===== src/rtl/cart_loader.sv =====
// cart_loader
//   Loads PRG/CHR images into the cartridge emulator over a UART link.
//   The host sends serial 8N1 frames carrying a packet:
//     0xA5, TARGET (0x00 = PRG, 0x01 = CHR), LEN_LO, LEN_HI, LEN payload bytes, CSUM
//   where CSUM is the XOR of all payload bytes. Each payload byte becomes a
//   one-cycle write strobe on the selected memory port. The console is held in
//   reset through busy while a packet is in flight.
//
// Ports
//   clk_in      system clock (single clock domain)
//   rst_n_in    synchronous active-low reset
//   rx_in       UART receive line, asynchronous, idles high
//   addr_out    write byte address, relative to the start of the selected memory
//   data_out    write data
//   prg_we_out  one-cycle PRG write strobe
//   chr_we_out  one-cycle CHR write strobe
//   busy_out    high from target accepted until packet end (OR into CPU reset)
//   done_out    one-cycle pulse: packet finished with a good checksum
//   err_out     sticky error, cleared when the next magic byte is accepted
module cart_loader #(
    parameter int BAUD_DIV  = 217,
    parameter int TIMEOUT   = 2500000,
    parameter int PRG_BYTES = 32768,
    parameter int CHR_BYTES = 8192
) (
    input  logic        clk_in,
    input  logic        rst_n_in,
    input  logic        rx_in,
    output logic [14:0] addr_out,
    output logic [7:0]  data_out,
    output logic        prg_we_out,
    output logic        chr_we_out,
    output logic        busy_out,
    output logic        done_out,
    output logic        err_out
);

    localparam int CNT_W = (BAUD_DIV > 2) ? $clog2(BAUD_DIV) : 1;
    localparam logic [CNT_W-1:0] HALF_LAST = CNT_W'(BAUD_DIV / 2 - 1);
    localparam logic [CNT_W-1:0] BIT_LAST  = CNT_W'(BAUD_DIV - 1);
    localparam int TMO_W = $clog2(TIMEOUT + 1);
    localparam logic [TMO_W-1:0] TMO_LAST = TMO_W'(TIMEOUT - 1);
    localparam logic [16:0] PRG_CAP = 17'(PRG_BYTES);
    localparam logic [16:0] CHR_CAP = 17'(CHR_BYTES);
    localparam logic [7:0]  MAGIC   = 8'hA5;

    // ------------------------------------------------------------------
    // Input synchroniser; rx_d is one more stage so a falling edge can be
    // seen on fully synchronised samples.
    // ------------------------------------------------------------------
    logic rx_s1, rx_s2, rx_d;

    always_ff @(posedge clk_in) begin
        if (!rst_n_in) begin
            rx_s1 <= 1'b1;
            rx_s2 <= 1'b1;
            rx_d  <= 1'b1;
        end else begin
            rx_s1 <= rx_in;
            rx_s2 <= rx_s1;
            rx_d  <= rx_s2;
        end
    end

    // ------------------------------------------------------------------
    // UART receiver
    // ------------------------------------------------------------------
    typedef enum logic [1:0] {
        RX_IDLE,
        RX_START,
        RX_DATA,
        RX_STOP
    } rx_state_t;

    rx_state_t        rx_state, rx_state_nxt;
    logic [CNT_W-1:0] baud_cnt, baud_cnt_nxt;
    logic [2:0]       bit_idx, bit_idx_nxt;
    logic [7:0]       rx_byte, rx_byte_nxt;
    logic             byte_valid, byte_valid_nxt;
    logic             frame_err, frame_err_nxt;

    always_ff @(posedge clk_in) begin
        if (!rst_n_in) begin
            rx_state   <= RX_IDLE;
            baud_cnt   <= '0;
            bit_idx    <= '0;
            rx_byte    <= '0;
            byte_valid <= 1'b0;
            frame_err  <= 1'b0;
        end else begin
            rx_state   <= rx_state_nxt;
            baud_cnt   <= baud_cnt_nxt;
            bit_idx    <= bit_idx_nxt;
            rx_byte    <= rx_byte_nxt;
            byte_valid <= byte_valid_nxt;
            frame_err  <= frame_err_nxt;
        end
    end

    always_comb begin
        rx_state_nxt   = rx_state;
        baud_cnt_nxt   = baud_cnt + 1'b1;
        bit_idx_nxt    = bit_idx;
        rx_byte_nxt    = rx_byte;
        byte_valid_nxt = 1'b0;
        frame_err_nxt  = 1'b0;

        case (rx_state)
            RX_IDLE: begin
                baud_cnt_nxt = '0;
                if (rx_d && !rx_s2) begin
                    rx_state_nxt = RX_START;
                end
            end
            RX_START: begin
                // Mid-start-bit check rejects glitches without flagging an error.
                if (baud_cnt == HALF_LAST) begin
                    baud_cnt_nxt = '0;
                    bit_idx_nxt  = '0;
                    rx_state_nxt = rx_s2 ? RX_IDLE : RX_DATA;
                end
            end
            RX_DATA: begin
                if (baud_cnt == BIT_LAST) begin
                    baud_cnt_nxt = '0;
                    rx_byte_nxt  = {rx_s2, rx_byte[7:1]};
                    bit_idx_nxt  = bit_idx + 3'd1;
                    if (bit_idx == 3'd7) begin
                        rx_state_nxt = RX_STOP;
                    end
                end
            end
            RX_STOP: begin
                if (baud_cnt == BIT_LAST) begin
                    baud_cnt_nxt   = '0;
                    rx_state_nxt   = RX_IDLE;
                    byte_valid_nxt = rx_s2;
                    frame_err_nxt  = !rx_s2;
                end
            end
            default: begin
                rx_state_nxt = RX_IDLE;
            end
        endcase
    end

    // ------------------------------------------------------------------
    // Packet parser
    // ------------------------------------------------------------------
    typedef enum logic [2:0] {
        P_IDLE,
        P_TARGET,
        P_LEN_LO,
        P_LEN_HI,
        P_DATA,
        P_CSUM
    } pk_state_t;

    pk_state_t        pk_state, pk_state_nxt;
    logic             tgt_chr, tgt_chr_nxt;
    logic [7:0]       len_lo, len_lo_nxt;
    logic [15:0]      len, len_nxt;
    logic [15:0]      wr_cnt, wr_cnt_nxt;
    logic [7:0]       csum, csum_nxt;
    logic [TMO_W-1:0] tmo_cnt, tmo_cnt_nxt;
    logic [14:0]      addr_nxt;
    logic [7:0]       data_nxt;
    logic             prg_we_nxt, chr_we_nxt, busy_nxt, done_nxt, err_nxt;

    logic [15:0] len_full;
    logic [16:0] cap;
    logic [15:0] wr_cnt_inc;

    assign len_full   = {rx_byte, len_lo};
    assign cap        = tgt_chr ? CHR_CAP : PRG_CAP;
    assign wr_cnt_inc = wr_cnt + 16'd1;

    always_ff @(posedge clk_in) begin
        if (!rst_n_in) begin
            pk_state   <= P_IDLE;
            tgt_chr    <= 1'b0;
            len_lo     <= '0;
            len        <= '0;
            wr_cnt     <= '0;
            csum       <= '0;
            tmo_cnt    <= '0;
            addr_out   <= '0;
            data_out   <= '0;
            prg_we_out <= 1'b0;
            chr_we_out <= 1'b0;
            busy_out   <= 1'b0;
            done_out   <= 1'b0;
            err_out    <= 1'b0;
        end else begin
            pk_state   <= pk_state_nxt;
            tgt_chr    <= tgt_chr_nxt;
            len_lo     <= len_lo_nxt;
            len        <= len_nxt;
            wr_cnt     <= wr_cnt_nxt;
            csum       <= csum_nxt;
            tmo_cnt    <= tmo_cnt_nxt;
            addr_out   <= addr_nxt;
            data_out   <= data_nxt;
            prg_we_out <= prg_we_nxt;
            chr_we_out <= chr_we_nxt;
            busy_out   <= busy_nxt;
            done_out   <= done_nxt;
            err_out    <= err_nxt;
        end
    end

    always_comb begin
        pk_state_nxt = pk_state;
        tgt_chr_nxt  = tgt_chr;
        len_lo_nxt   = len_lo;
        len_nxt      = len;
        wr_cnt_nxt   = wr_cnt;
        csum_nxt     = csum;
        addr_nxt     = addr_out;
        data_nxt     = data_out;
        prg_we_nxt   = 1'b0;
        chr_we_nxt   = 1'b0;
        busy_nxt     = busy_out;
        done_nxt     = 1'b0;
        err_nxt      = err_out;
        // The idle counter only runs while a packet is open.
        tmo_cnt_nxt  = (pk_state == P_IDLE || byte_valid) ? '0 : tmo_cnt + 1'b1;

        if (frame_err) begin
            pk_state_nxt = P_IDLE;
            err_nxt      = 1'b1;
            busy_nxt     = 1'b0;
        end else if (byte_valid) begin
            case (pk_state)
                P_IDLE: begin
                    if (rx_byte == MAGIC) begin
                        pk_state_nxt = P_TARGET;
                        err_nxt      = 1'b0;
                    end
                end
                P_TARGET: begin
                    if (rx_byte == 8'h00 || rx_byte == 8'h01) begin
                        pk_state_nxt = P_LEN_LO;
                        tgt_chr_nxt  = rx_byte[0];
                        busy_nxt     = 1'b1;
                        wr_cnt_nxt   = '0;
                        csum_nxt     = '0;
                    end else begin
                        pk_state_nxt = P_IDLE;
                        err_nxt      = 1'b1;
                    end
                end
                P_LEN_LO: begin
                    len_lo_nxt   = rx_byte;
                    pk_state_nxt = P_LEN_HI;
                end
                P_LEN_HI: begin
                    len_nxt = len_full;
                    if ({1'b0, len_full} > cap) begin
                        pk_state_nxt = P_IDLE;
                        err_nxt      = 1'b1;
                        busy_nxt     = 1'b0;
                    end else if (len_full == 16'd0) begin
                        pk_state_nxt = P_CSUM;
                    end else begin
                        pk_state_nxt = P_DATA;
                    end
                end
                P_DATA: begin
                    addr_nxt   = wr_cnt[14:0];
                    data_nxt   = rx_byte;
                    prg_we_nxt = !tgt_chr;
                    chr_we_nxt = tgt_chr;
                    csum_nxt   = csum ^ rx_byte;
                    wr_cnt_nxt = wr_cnt_inc;
                    if (wr_cnt_inc == len) begin
                        pk_state_nxt = P_CSUM;
                    end
                end
                P_CSUM: begin
                    pk_state_nxt = P_IDLE;
                    busy_nxt     = 1'b0;
                    if (rx_byte == csum) begin
                        done_nxt = 1'b1;
                    end else begin
                        err_nxt = 1'b1;
                    end
                end
                default: begin
                    pk_state_nxt = P_IDLE;
                end
            endcase
        end else if (pk_state != P_IDLE && tmo_cnt == TMO_LAST) begin
            // Host went silent mid-packet; give the console back.
            pk_state_nxt = P_IDLE;
            err_nxt      = 1'b1;
            busy_nxt     = 1'b0;
        end
    end

endmodule


===== config.mk =====
export PLATFORM = asap7
export DESIGN_NAME = cart_loader
export DESIGN_NICKNAME = d
export VERILOG_FILES = /design/src/rtl/cart_loader.sv
export SDC_FILE = /design/constraint.sdc
export NUM_CORES = 1
export LEC_CHECK = 0
export BUFFER_PORTS_ARGS = -buffer_cell BUFx2_ASAP7_75t_R
export CORE_ASPECT_RATIO = 0.9
export CORE_MARGIN = 1
export CORE_UTILIZATION = 50
export CORNER = TC
export CTS_CLUSTER_SIZE = 25
export DETAILED_ROUTE_END_ITERATION = 6
export HOLD_SLACK_MARGIN = 5.0
export PLACE_DENSITY = 0.72
export SYNTH_ARGS = -nofsm -noshare
export SYNTH_HDL_FRONTEND = slang
export SYNTH_SLANG_ARGS = --single-unit

===== constraint.sdc =====
# times in ps, capacitances in fF
create_clock -name clk_in -period 1095 [get_ports clk_in]
set_clock_uncertainty 15 [all_clocks]
set_input_delay 54.75 -clock clk_in [delete_from_list [all_inputs] [get_ports clk_in]]
set_output_delay 54.75 -clock clk_in [all_outputs]
set_load 1 [all_outputs]

==> results of run 1 <==
[cell families (layout without fill, tap and decap cells)]
| logic type | count (synthesis) | after routing | share of synthesized area [%] |
|---|---|---|---|
| fa+ha+maj | 1 | 1 | 0.143 |
| buf+inv | 123 | 143 | 7.29 |
| flops | 128 | 128 | 40.8 |
| compound gates | 149 | 149 | 18.4 |
| xor+xnor | 32 | 32 | 5.62 |
| simple gates | 277 | 277 | 27.8 |
[stage by stage]
step	cells	util (%)	setup slack (ps)	instance area [sq um]	power, mW
2_1_floorplan	710	-	629	91.6	0.146
3_3_place_gp	791	51.8	589	93.4	0.146
3_5_place_dp	791	51.8	583	93.4	0.146
4_1_cts	824	54.6	578	98.4	0.281
5_1_grt	824	54.6	555	98.4	0.286
6_report	824	54.6	570	98.4	0.280
[cell usage after synthesis (all sizes together)]
cell type / count
OA211: 60
AOI211: 2
AND2: 22
NOR2: 24
OA31: 1
AND4: 18
DFFHQN: 128
NAND2: 80
AND3: 48
INV: 79
NAND3: 1
OA22: 1
OA21: 37
AOI21: 18
AO32: 2
OR3: 27
OR4: 16
AO21: 14
AO31: 1
OR2: 27
OAI22: 1
XOR2: 17
NOR3: 5
BUF: 44
OAI21: 11
AO221: 1
MAJ: 1
AND5: 4
OR5: 5
XNOR2: 15
[cell type report]
type | instances | area, sq um | area share [%]
clock inverters | 3 | 0.219 | 0.222
clock buffers | 28 | 4.65 | 4.73
flip-flops and latches | 128 | 37.3 | 37.9
repair buffers | 33 | 2.42 | 2.46
multi-input cells | 459 | 47.6 | 48.3
inverters | 79 | 3.46 | 3.51
well taps | 94 | 2.74 | 2.79
[sequential cells by signal, summed over array words and instances, names as in the netlist, 8 cells and up]
register	cells
len_lo	8
baud_cnt	8
csum	8
rx_byte	8
wr_cnt	16
len	16
tmo_cnt	22
addr_out	15
data_out	8
[power by group]
part	total [mW]	switching, mW	internal (mW)	leakage [nW]
logic	0.00269	0.00201	0.000613	65.9
registers	0.140	0.000249	0.139	28.0
clock network	0.138	0.0535	0.0841	6.83
total	0.280	0.0557	0.224	101
[tightest hold or removal path: cells and delay by family]
kind / cells / cell delay, ps
buf+inv: 3 / 49
simple gates: 1 / 21
[final timing paths]
| kind | from | endpoint | slack [ps] | depth (start not counted) |
|---|---|---|---|---|
| worst max-delay path | pk_state[1] | wr_cnt[5] | 570 | 7 |
| worst min-delay path | rx_in | rx_s1 | 14 | 4 |
| worst max register to register | pk_state[1] | wr_cnt[5] | 570 | 7 |
| worst min register to register | rx_s1 | rx_s2 | 28 | 1 |
[routing by layer]
| metal | part of all wire, % | up-vias |
|---|---|---|
| M7 | 0 | - |
| M6 | 0 | 0 |
| M5 | 1.9 | 0 |
| M4 | 7.4 | 42 |
| M3 | 50 | 275 |
| M2 | 40 | 3255 |
| M1 | - | 2430 |
==> flow_metrics.tcl, run 1 <==
set metrics [dict create \
    die_x_um 16.3 \
    rows 47 \
    fin_setup_tns_ps 0 \
    holdWs_ps 13.7 \
    start_kind "flip-flop" \
    drt-m2-wl_um 637 \
    postCtsSetupBuffers 0 \
    tightest_slew_ps 272 \
    clockRootBuffer "BUFx4" \
    required_ps 1156 \
    port_buffers 30 \
    cts.sinks 128 \
    cts_hold_buf 2 \
    wl_per_cell_um 1.92 \
    status "finished clean" \
    first_iter_violations 195 \
    gr-usage-m3_pct 16.2 \
    cts_tree "built" \
    worst_path_dominant_cell_family "simple AND/OR/NAND/NOR gates" \
    drive_above_1_share_pct 33.6 \
    first_pass_iters 4 \
    critPathKind "flip-flop to flip-flop" \
    cp_cell_sequence "INVx1, OR3x1, OR3x1, NAND2x1, OA21x2, NOR2x1, OA21x2" \
    dr_wl_m4_um 117 \
    fin_crit_ps 525 \
    fillers 902 \
    drc 0 \
    grt_pass1_wl_um 2610 \
    clkLatencyLatePin_ps 83 \
    nets 721 \
    top_level_ports 31 \
    grt_pass1_vias 5534 \
    end_kind "flip-flop" \
    dieArea_sq_um 241 \
    final_hold_viol_count 0 \
    clockBufferDepth 2 \
    finalCritPeriodShare_pct 48.0 \
    slew_headroom_pct 15.1 \
    ys_types 32 \
    numCtsBuffers 17 \
    setup_violations 0 \
    htreeDepth 4 \
    syn_area_sq_um 91.6 \
    grt_max_degree 69 \
    seq_area_frac_synth_pct 40.8 \
    num_vias 6002 \
    yosysTopAreaCellShare_pct 40.8 \
    grt_use_m2_pct 18.8 \
    post_cts_resized 0 \
    powerDensity_nw_per_um2 2850 \
    yosysWarnings 1 \
    synth_area_leaders "DFFHQNx1, NAND2x1, OA211x2" \
    grt.busiest_layer "M2" \
    antenna_cells 0 \
    coreArea_sq_um 180 \
    yosysTopAreaCell "DFFHQNx1" \
    max_freq_mhz 1900 \
    rsz0062_at_grt "no" \
    syn_inst 710 \
    crit_path_top_delay_cell "NAND2x1" \
    initial_utilization_pct 50.8 \
    cp.arrival_ps 586 \
    use_m4_pct 2.72 \
    mostFrequentLayoutCells "DFFHQNx1, NAND2x1, INVx1" \
    drv_slew 0 \
    max_stage_delay_ps 154 \
    area_growth_pct 7.44 \
    p_leak_nw 101 \
    layout_commonest_cell "DFFHQNx1" \
    clkTransAtPathRegs_ps 14 \
    overflow 0 \
    die_y_um 14.8 \
    hold_path.class "input pin to flip-flop" \
    cp_max_fo 28 \
    gp_congestion 0.579 \
    cap_violations 0 \
    avgSynthCellArea_sq_um 0.129 \
    wirelength_um 1580 \
    cp.buffers_inverters 1 \
    synth_nets 713 \
    via_per_inst 7.28 \
    ys_seq_elements 128 \
    ir_worst_vdd_uv 984 \
    dpl.hpwl_um 1080 \
    wl_m3_um 797 \
    grt.total_usage_pct 8.20 \
    ant_nets 0 \
]
Note: power is estimated with default switching activity, not from simulation.
==> run 2: changes to the inputs <==
--- a/config.mk
+++ b/config.mk
@@ -13,7 +13,7 @@
 export CTS_CLUSTER_SIZE = 25
 export DETAILED_ROUTE_END_ITERATION = 6
 export HOLD_SLACK_MARGIN = 5.0
-export PLACE_DENSITY = 0.72
+export PLACE_DENSITY = 0.75
 export SYNTH_ARGS = -nofsm -noshare
 export SYNTH_HDL_FRONTEND = slang
 export SYNTH_SLANG_ARGS = --single-unit
==> constraint.sdc (replaced) <==
# times in ps, capacitances in fF
create_clock -name clk_in -period 467 [get_ports clk_in]
set_clock_uncertainty 15 [all_clocks]
set_input_delay 23.35 -clock clk_in [delete_from_list [all_inputs] [get_ports clk_in]]
set_output_delay 23.35 -clock clk_in [all_outputs]
set_load 1 [all_outputs]
==> run 2 against run 1 <==
Compared with the run above: total power increased by 140%; final cell count increased by 2.7%; sequential power increased by 130%; highest routed layer unchanged; die area unchanged; core utilization increased by 1.4 points; worst setup slack got worse by 550 ps; design area increased by 2.6%; critical path depth increased by 1; register-to-register slack got worse by 550 ps.
==> flow_metrics.tcl, run 2 (synthesis gave the netlist of run 1 again) <==
set metrics [dict create \
    via_per_inst 7.25 \
    powerDensity_nw_per_um2 6780 \
    fin_crit_ps 450 \
    dpl.cell_count 811 \
    ant_nets 0 \
    required_ps 520 \
    gp_congestion 0.584 \
    die_x_um 16.3 \
    gr-usage-m3_pct 16.5 \
    hp-start "rx_in" \
    area_growth_pct 10.3 \
    dpl.hpwl_um 1110 \
    max_freq_mhz 2220 \
    cp.buffers_inverters 0 \
    die_y_um 14.8 \
    cp_max_fo 5 \
    port_buffers 30 \
    hold_path.class "input pin to flip-flop" \
    cp.arrival_ps 503 \
    reg_top3 "tmo_cnt x22, len x16, wr_cnt x16" \
    clockBufferDepth 2 \
    whs_endpoint "rx_s1" \
    drive_above_1_share_pct 35.5 \
    cts_tree "built" \
    numCtsBuffers 17 \
    crit_path_top_delay_cell "DFFHQNx1" \
    setup_violations 0 \
    p_leak_nw 106 \
    utilization_pct 56.0 \
    reg2reg_from "tmo_cnt[2]" \
    antenna_cells 0 \
    coreArea_sq_um 180 \
    clockRootBuffer "BUFx4" \
    clkLatencyLatePin_ps 83 \
    start_kind "flip-flop" \
    holdWs_ps 14.6 \
    first_pass_iters 4 \
    grt_pass1_wl_um 2640 \
    wl_per_cell_um 1.88 \
    overflow 0 \
    rows 47 \
    nets 744 \
    drc 0 \
    grt_use_m2_pct 18.8 \
    ir_worst_vdd_uv 2370 \
    grt.busiest_layer "M2" \
    max_stage_delay_ps 61 \
    largest_register "tmo_cnt" \
    path_common_cell "OR5x1" \
    layout_commonest_cell "DFFHQNx1" \
    worst_path_dominant_cell_family "simple AND/OR/NAND/NOR gates" \
    mostFrequentLayoutCells "DFFHQNx1, NAND2x1, INVx1" \
    post_cts_resized 0 \
    whs_path_depth 6 \
    initial_utilization_pct 50.8 \
    cts.sinks 128 \
    grt_max_degree 53 \
    cp_cell_sequence "OR5x1, OR5x1, OR5x1, OR4x1, OR3x1, OR3x1, XOR2x2, AND2x2" \
    rr_worst_depth 8 \
    slew_headroom_pct 52.9 \
    top_level_ports 31 \
    wirelength_um 1590 \
    dieArea_sq_um 241 \
    drv_slew 0 \
    critPathKind "flip-flop to flip-flop" \
    use_m4_pct 2.64 \
    finalCritPeriodShare_pct 96.3 \
    htreeDepth 4 \
    tightest_slew_ps 151 \
    status "finished clean" \
    clkTransAtPathRegs_ps 16 \
    grt.total_usage_pct 8.23 \
    num_vias 6137 \
    end_kind "flip-flop" \
    largest_reg_flops 22 \
    r2r-end "tmo_cnt[20]" \
    grt_pass1_vias 5678 \
    cap_violations 0 \
    rsz0062_at_grt "no" \
    fillers 903 \
    first_iter_violations 226 \
    final_hold_viol_count 0 \
    final_cells 846 \
    fin_setup_tns_ps 0 \
    reg2reg_slack_ps 17 \
]
[run 2: worst max-delay path by stage]
stage / start / endpoint / slack, ps / cells past startpoint
3_5_place_dp: tmo_cnt[2] / tmo_cnt[20] / 18 / 8
4_1_cts: tmo_cnt[2] / tmo_cnt[20] / 19 / 8
5_1_grt: tmo_cnt[2] / tmo_cnt[20] / 7 / 8
6_report: tmo_cnt[2] / tmo_cnt[20] / 17 / 8
2_1_floorplan: tmo_cnt[0] / tmo_cnt[20] / 0.9 / 9
3_3_place_gp: tmo_cnt[2] / tmo_cnt[20] / 25 / 8
[run 2: per-layer routing]
layer / vias to the layer above / routed length [um]
M1: 2474 / -
M2: 3359 / 648
M3: 267 / 803
M4: 37 / 107
M5: 0 / 32
M6: 0 / 0
M7: - / 0
[run 2: through the flow]
step	total power [mW]	area, sq um	worst slack, ps
detailed placement	0.343	95.3	18.3
global route	0.698	101	7.36
global placement	0.343	95.3	25.2
floorplan	0.343	91.6	0.937
finish	0.685	101	17.2
CTS	0.688	101	19.4
[run 2: tightest hold or removal path, cell delays in order]
cell and delay [ps]:
BUFx2 15, BUFx2 17, BUFx2 17, BUFx2 17
OR2x2 21, BUFx2 18
[run 2: power by group]
part / leakage (nW) / switching (mW) / internal (mW)
Clock: 7.73 / 0.124 / 0.226
Combinational: 70.7 / 0.00485 / 0.00189
Sequential: 28.0 / 0.000579 / 0.327
[run 2: timing repair]
| action | in CTS | in global routing |
|---|---|---|
| hold endpoints to repair | 6 | 0 |
| setup buffers | 0 | 0 |
| hold buffers | 5 | 0 |
[run 2: layout make-up]
cell class                      count  area, sq um  area share [%]
Clock buffer                       29         5.25            5.20
Clock inverter                      1       0.0729          0.0722
Inverter                           79         3.46            3.42
Multi-Input combinational cell    459         47.6            47.1
Sequential cell                   128         37.3            37.0
Tap cell                           94         2.74            2.71
Timing Repair Buffer               56         4.56            4.52
==> run 3: changes to the inputs <==
--- a/config.mk
+++ b/config.mk
@@ -13,7 +13,7 @@
 export CTS_CLUSTER_SIZE = 25
 export DETAILED_ROUTE_END_ITERATION = 6
 export HOLD_SLACK_MARGIN = 5.0
-export PLACE_DENSITY = 0.75
+export PLACE_DENSITY = 0.72
 export SYNTH_ARGS = -nofsm -noshare
 export SYNTH_HDL_FRONTEND = slang
 export SYNTH_SLANG_ARGS = --single-unit
==> constraint.sdc (replaced) <==
# times in ps, capacitances in fF
create_clock -name clk_in -period 520 [get_ports clk_in]
set_clock_uncertainty 15 [all_clocks]
set_input_delay 26 -clock clk_in [delete_from_list [all_inputs] [get_ports clk_in]]
set_output_delay 26 -clock clk_in [all_outputs]
set_load 1 [all_outputs]
==> run 3 against run 2 <==
Compared with the run above: clock-buffer cell count shrank 3; design area about the same; fmax fell by 4.1%; critical path type unchanged.
==> flow_metrics.tcl, run 3 (synthesis gave the netlist of run 1 again) <==
set metrics [dict create \
    status "finished clean" \
    crit_path_top_delay_cell "DFFHQNx1" \
    final_hold_viol_count 0 \
    setup_violations 0 \
    wirelength_um 1630 \
    gp_congestion 0.588 \
    drive_above_1_share_pct 34.5 \
    htreeDepth 4 \
    cp.arrival_ps 523 \
    die_y_um 14.8 \
    area_growth_pct 10.3 \
    wl_per_cell_um 1.95 \
    cts.sinks 128 \
    ant_nets 0 \
    mostFrequentLayoutCells "DFFHQNx1, NAND2x1, INVx1" \
    fillers 863 \
    fin_crit_ps 469 \
    initial_utilization_pct 50.8 \
    max_freq_mhz 2130 \
    rows 47 \
    num_vias 6108 \
    port_buffers 30 \
    holdWs_ps 11.1 \
    multi_input_area_sq_um 47.6 \
    clkLatencyLatePin_ps 83 \
    largest_register "tmo_cnt" \
    cp.buffers_inverters 0 \
    layout_commonest_cell "DFFHQNx1" \
    top_level_ports 31 \
    nets 731 \
    cap_violations 0 \
    tightest_slew_ps 158 \
    fin_setup_tns_ps 0 \
    max_stage_delay_ps 68 \
    numCtsBuffers 17 \
    finalCritPeriodShare_pct 90.2 \
    overflow 0 \
    hold_path.class "input pin to flip-flop" \
    r2r-end "tmo_cnt[20]" \
    coreArea_sq_um 180 \
    slew_headroom_pct 50.8 \
    drc 0 \
    p_leak_nw 105 \
    antenna_cells 0 \
    setup.worst_path.start "tmo_cnt[0]" \
    rsz0062_at_grt "no" \
    largest_reg_flops 22 \
    crit_end "tmo_cnt[20]" \
    drv_slew 0 \
    rr_worst_depth 8 \
    path_common_cell "OR5x1" \
    reg2reg_slack_ps 51 \
    dpl.hpwl_um 1110 \
    clkTransAtPathRegs_ps 15 \
    required_ps 574 \
    first_pass_iters 4 \
    powerDensity_nw_per_um2 6710 \
    reg2reg_from "tmo_cnt[0]" \
    grt.total_usage_pct 8.44 \
    critPathKind "flip-flop to flip-flop" \
    grt_pass1_vias 5740 \
    dieArea_sq_um 241 \
    end_kind "flip-flop" \
    via_per_inst 7.31 \
    cp_cell_sequence "OR5x1, OR5x1, OR5x1, OR4x1, OR3x1, OR3x1, XOR2x2, AND2x2" \
    grt_pass1_wl_um 2720 \
    utilization_pct 56.0 \
    clockBufferDepth 2 \
    design_area_sq_um 101 \
    postCtsSetupBuffers 0 \
    reg_top3 "tmo_cnt x22, len x16, wr_cnt x16" \
    clockRootBuffer "BUFx4" \
    die_x_um 16.3 \
    cp_num_cells 8 \
    start_kind "flip-flop" \
    ff_latch_area_sq_um 37.3 \
    first_iter_violations 239 \
    worst_path_dominant_cell_family "simple AND/OR/NAND/NOR gates" \
    grt_max_degree 71 \
    cts_tree "built" \
    ir_worst_vdd_uv 2580 \
    placed_area_sq_um 93.9 \
    cp_max_fo 5 \
]
-- run 3: changes by cell type in the layout (fill, tap and decap cells not counted), sizes merged --
cell	delta
INV	+5
BUF	-16
-- run 3: how the worst min path moves through the flow --
stage	from	endpoint	slack [ps]	depth (start not counted)
2_1_floorplan	rx_in	rx_s1	21	1
3_3_place_gp	rx_s1	rx_s2	32	1
3_5_place_dp	rx_s1	rx_s2	31	1
4_1_cts	rst_n_in	addr_out[14]	8	4
5_1_grt	rst_n_in	addr_out[14]	11	4
6_report	rst_n_in	addr_out[14]	11	4
-- run 3: tightest hold or removal path, cell delays in order --
cell,delay (ps)
BUFx2,15
BUFx2,33
OA21x2,27
OA21x2,15
-- run 3: timing repair --
action,CTS,global route
endpoints found under the hold margin,21,0
gates resized for setup,0,0
hold buffers,6,0
-- run 3: report_power, final --
part           internal (mW)  switching [mW]  total [mW]
combinational        0.00167         0.00447     0.00621
clock                  0.252           0.126       0.378
sequential             0.293        0.000516       0.294
total                  0.547           0.131       0.677
-- run 3: per-stage QoR --
stage / std cells / setup slack (ps) / total power, mW
6_report: 835 / 50.9 / 0.677
5_1_grt: 835 / 40.0 / 0.689
4_1_cts: 835 / 52.5 / 0.681
3_5_place_dp: 797 / 51.7 / 0.308
3_3_place_gp: 797 / 59.5 / 0.308
2_1_floorplan: 710 / 53.9 / 0.308
-- run 3: cell type report --
type,count,share of cell area [%]
multi-input combinational,459,47.1
tap,94,2.72
inverter,79,3.42
sequential,128,37.0
clock buffer,26,5.99
clock inverter,6,0.520
timing repair buffer,43,3.26
-- run 3: routing by layer --
layer,track usage (%),up-vias,wire length (um)
M2,19.8,3340,669
M5,1.98,0,32
M6,0,0,0
M7,0,-,0
M3,16.8,284,810
M1,-,2450,-
M4,2.51,34,115
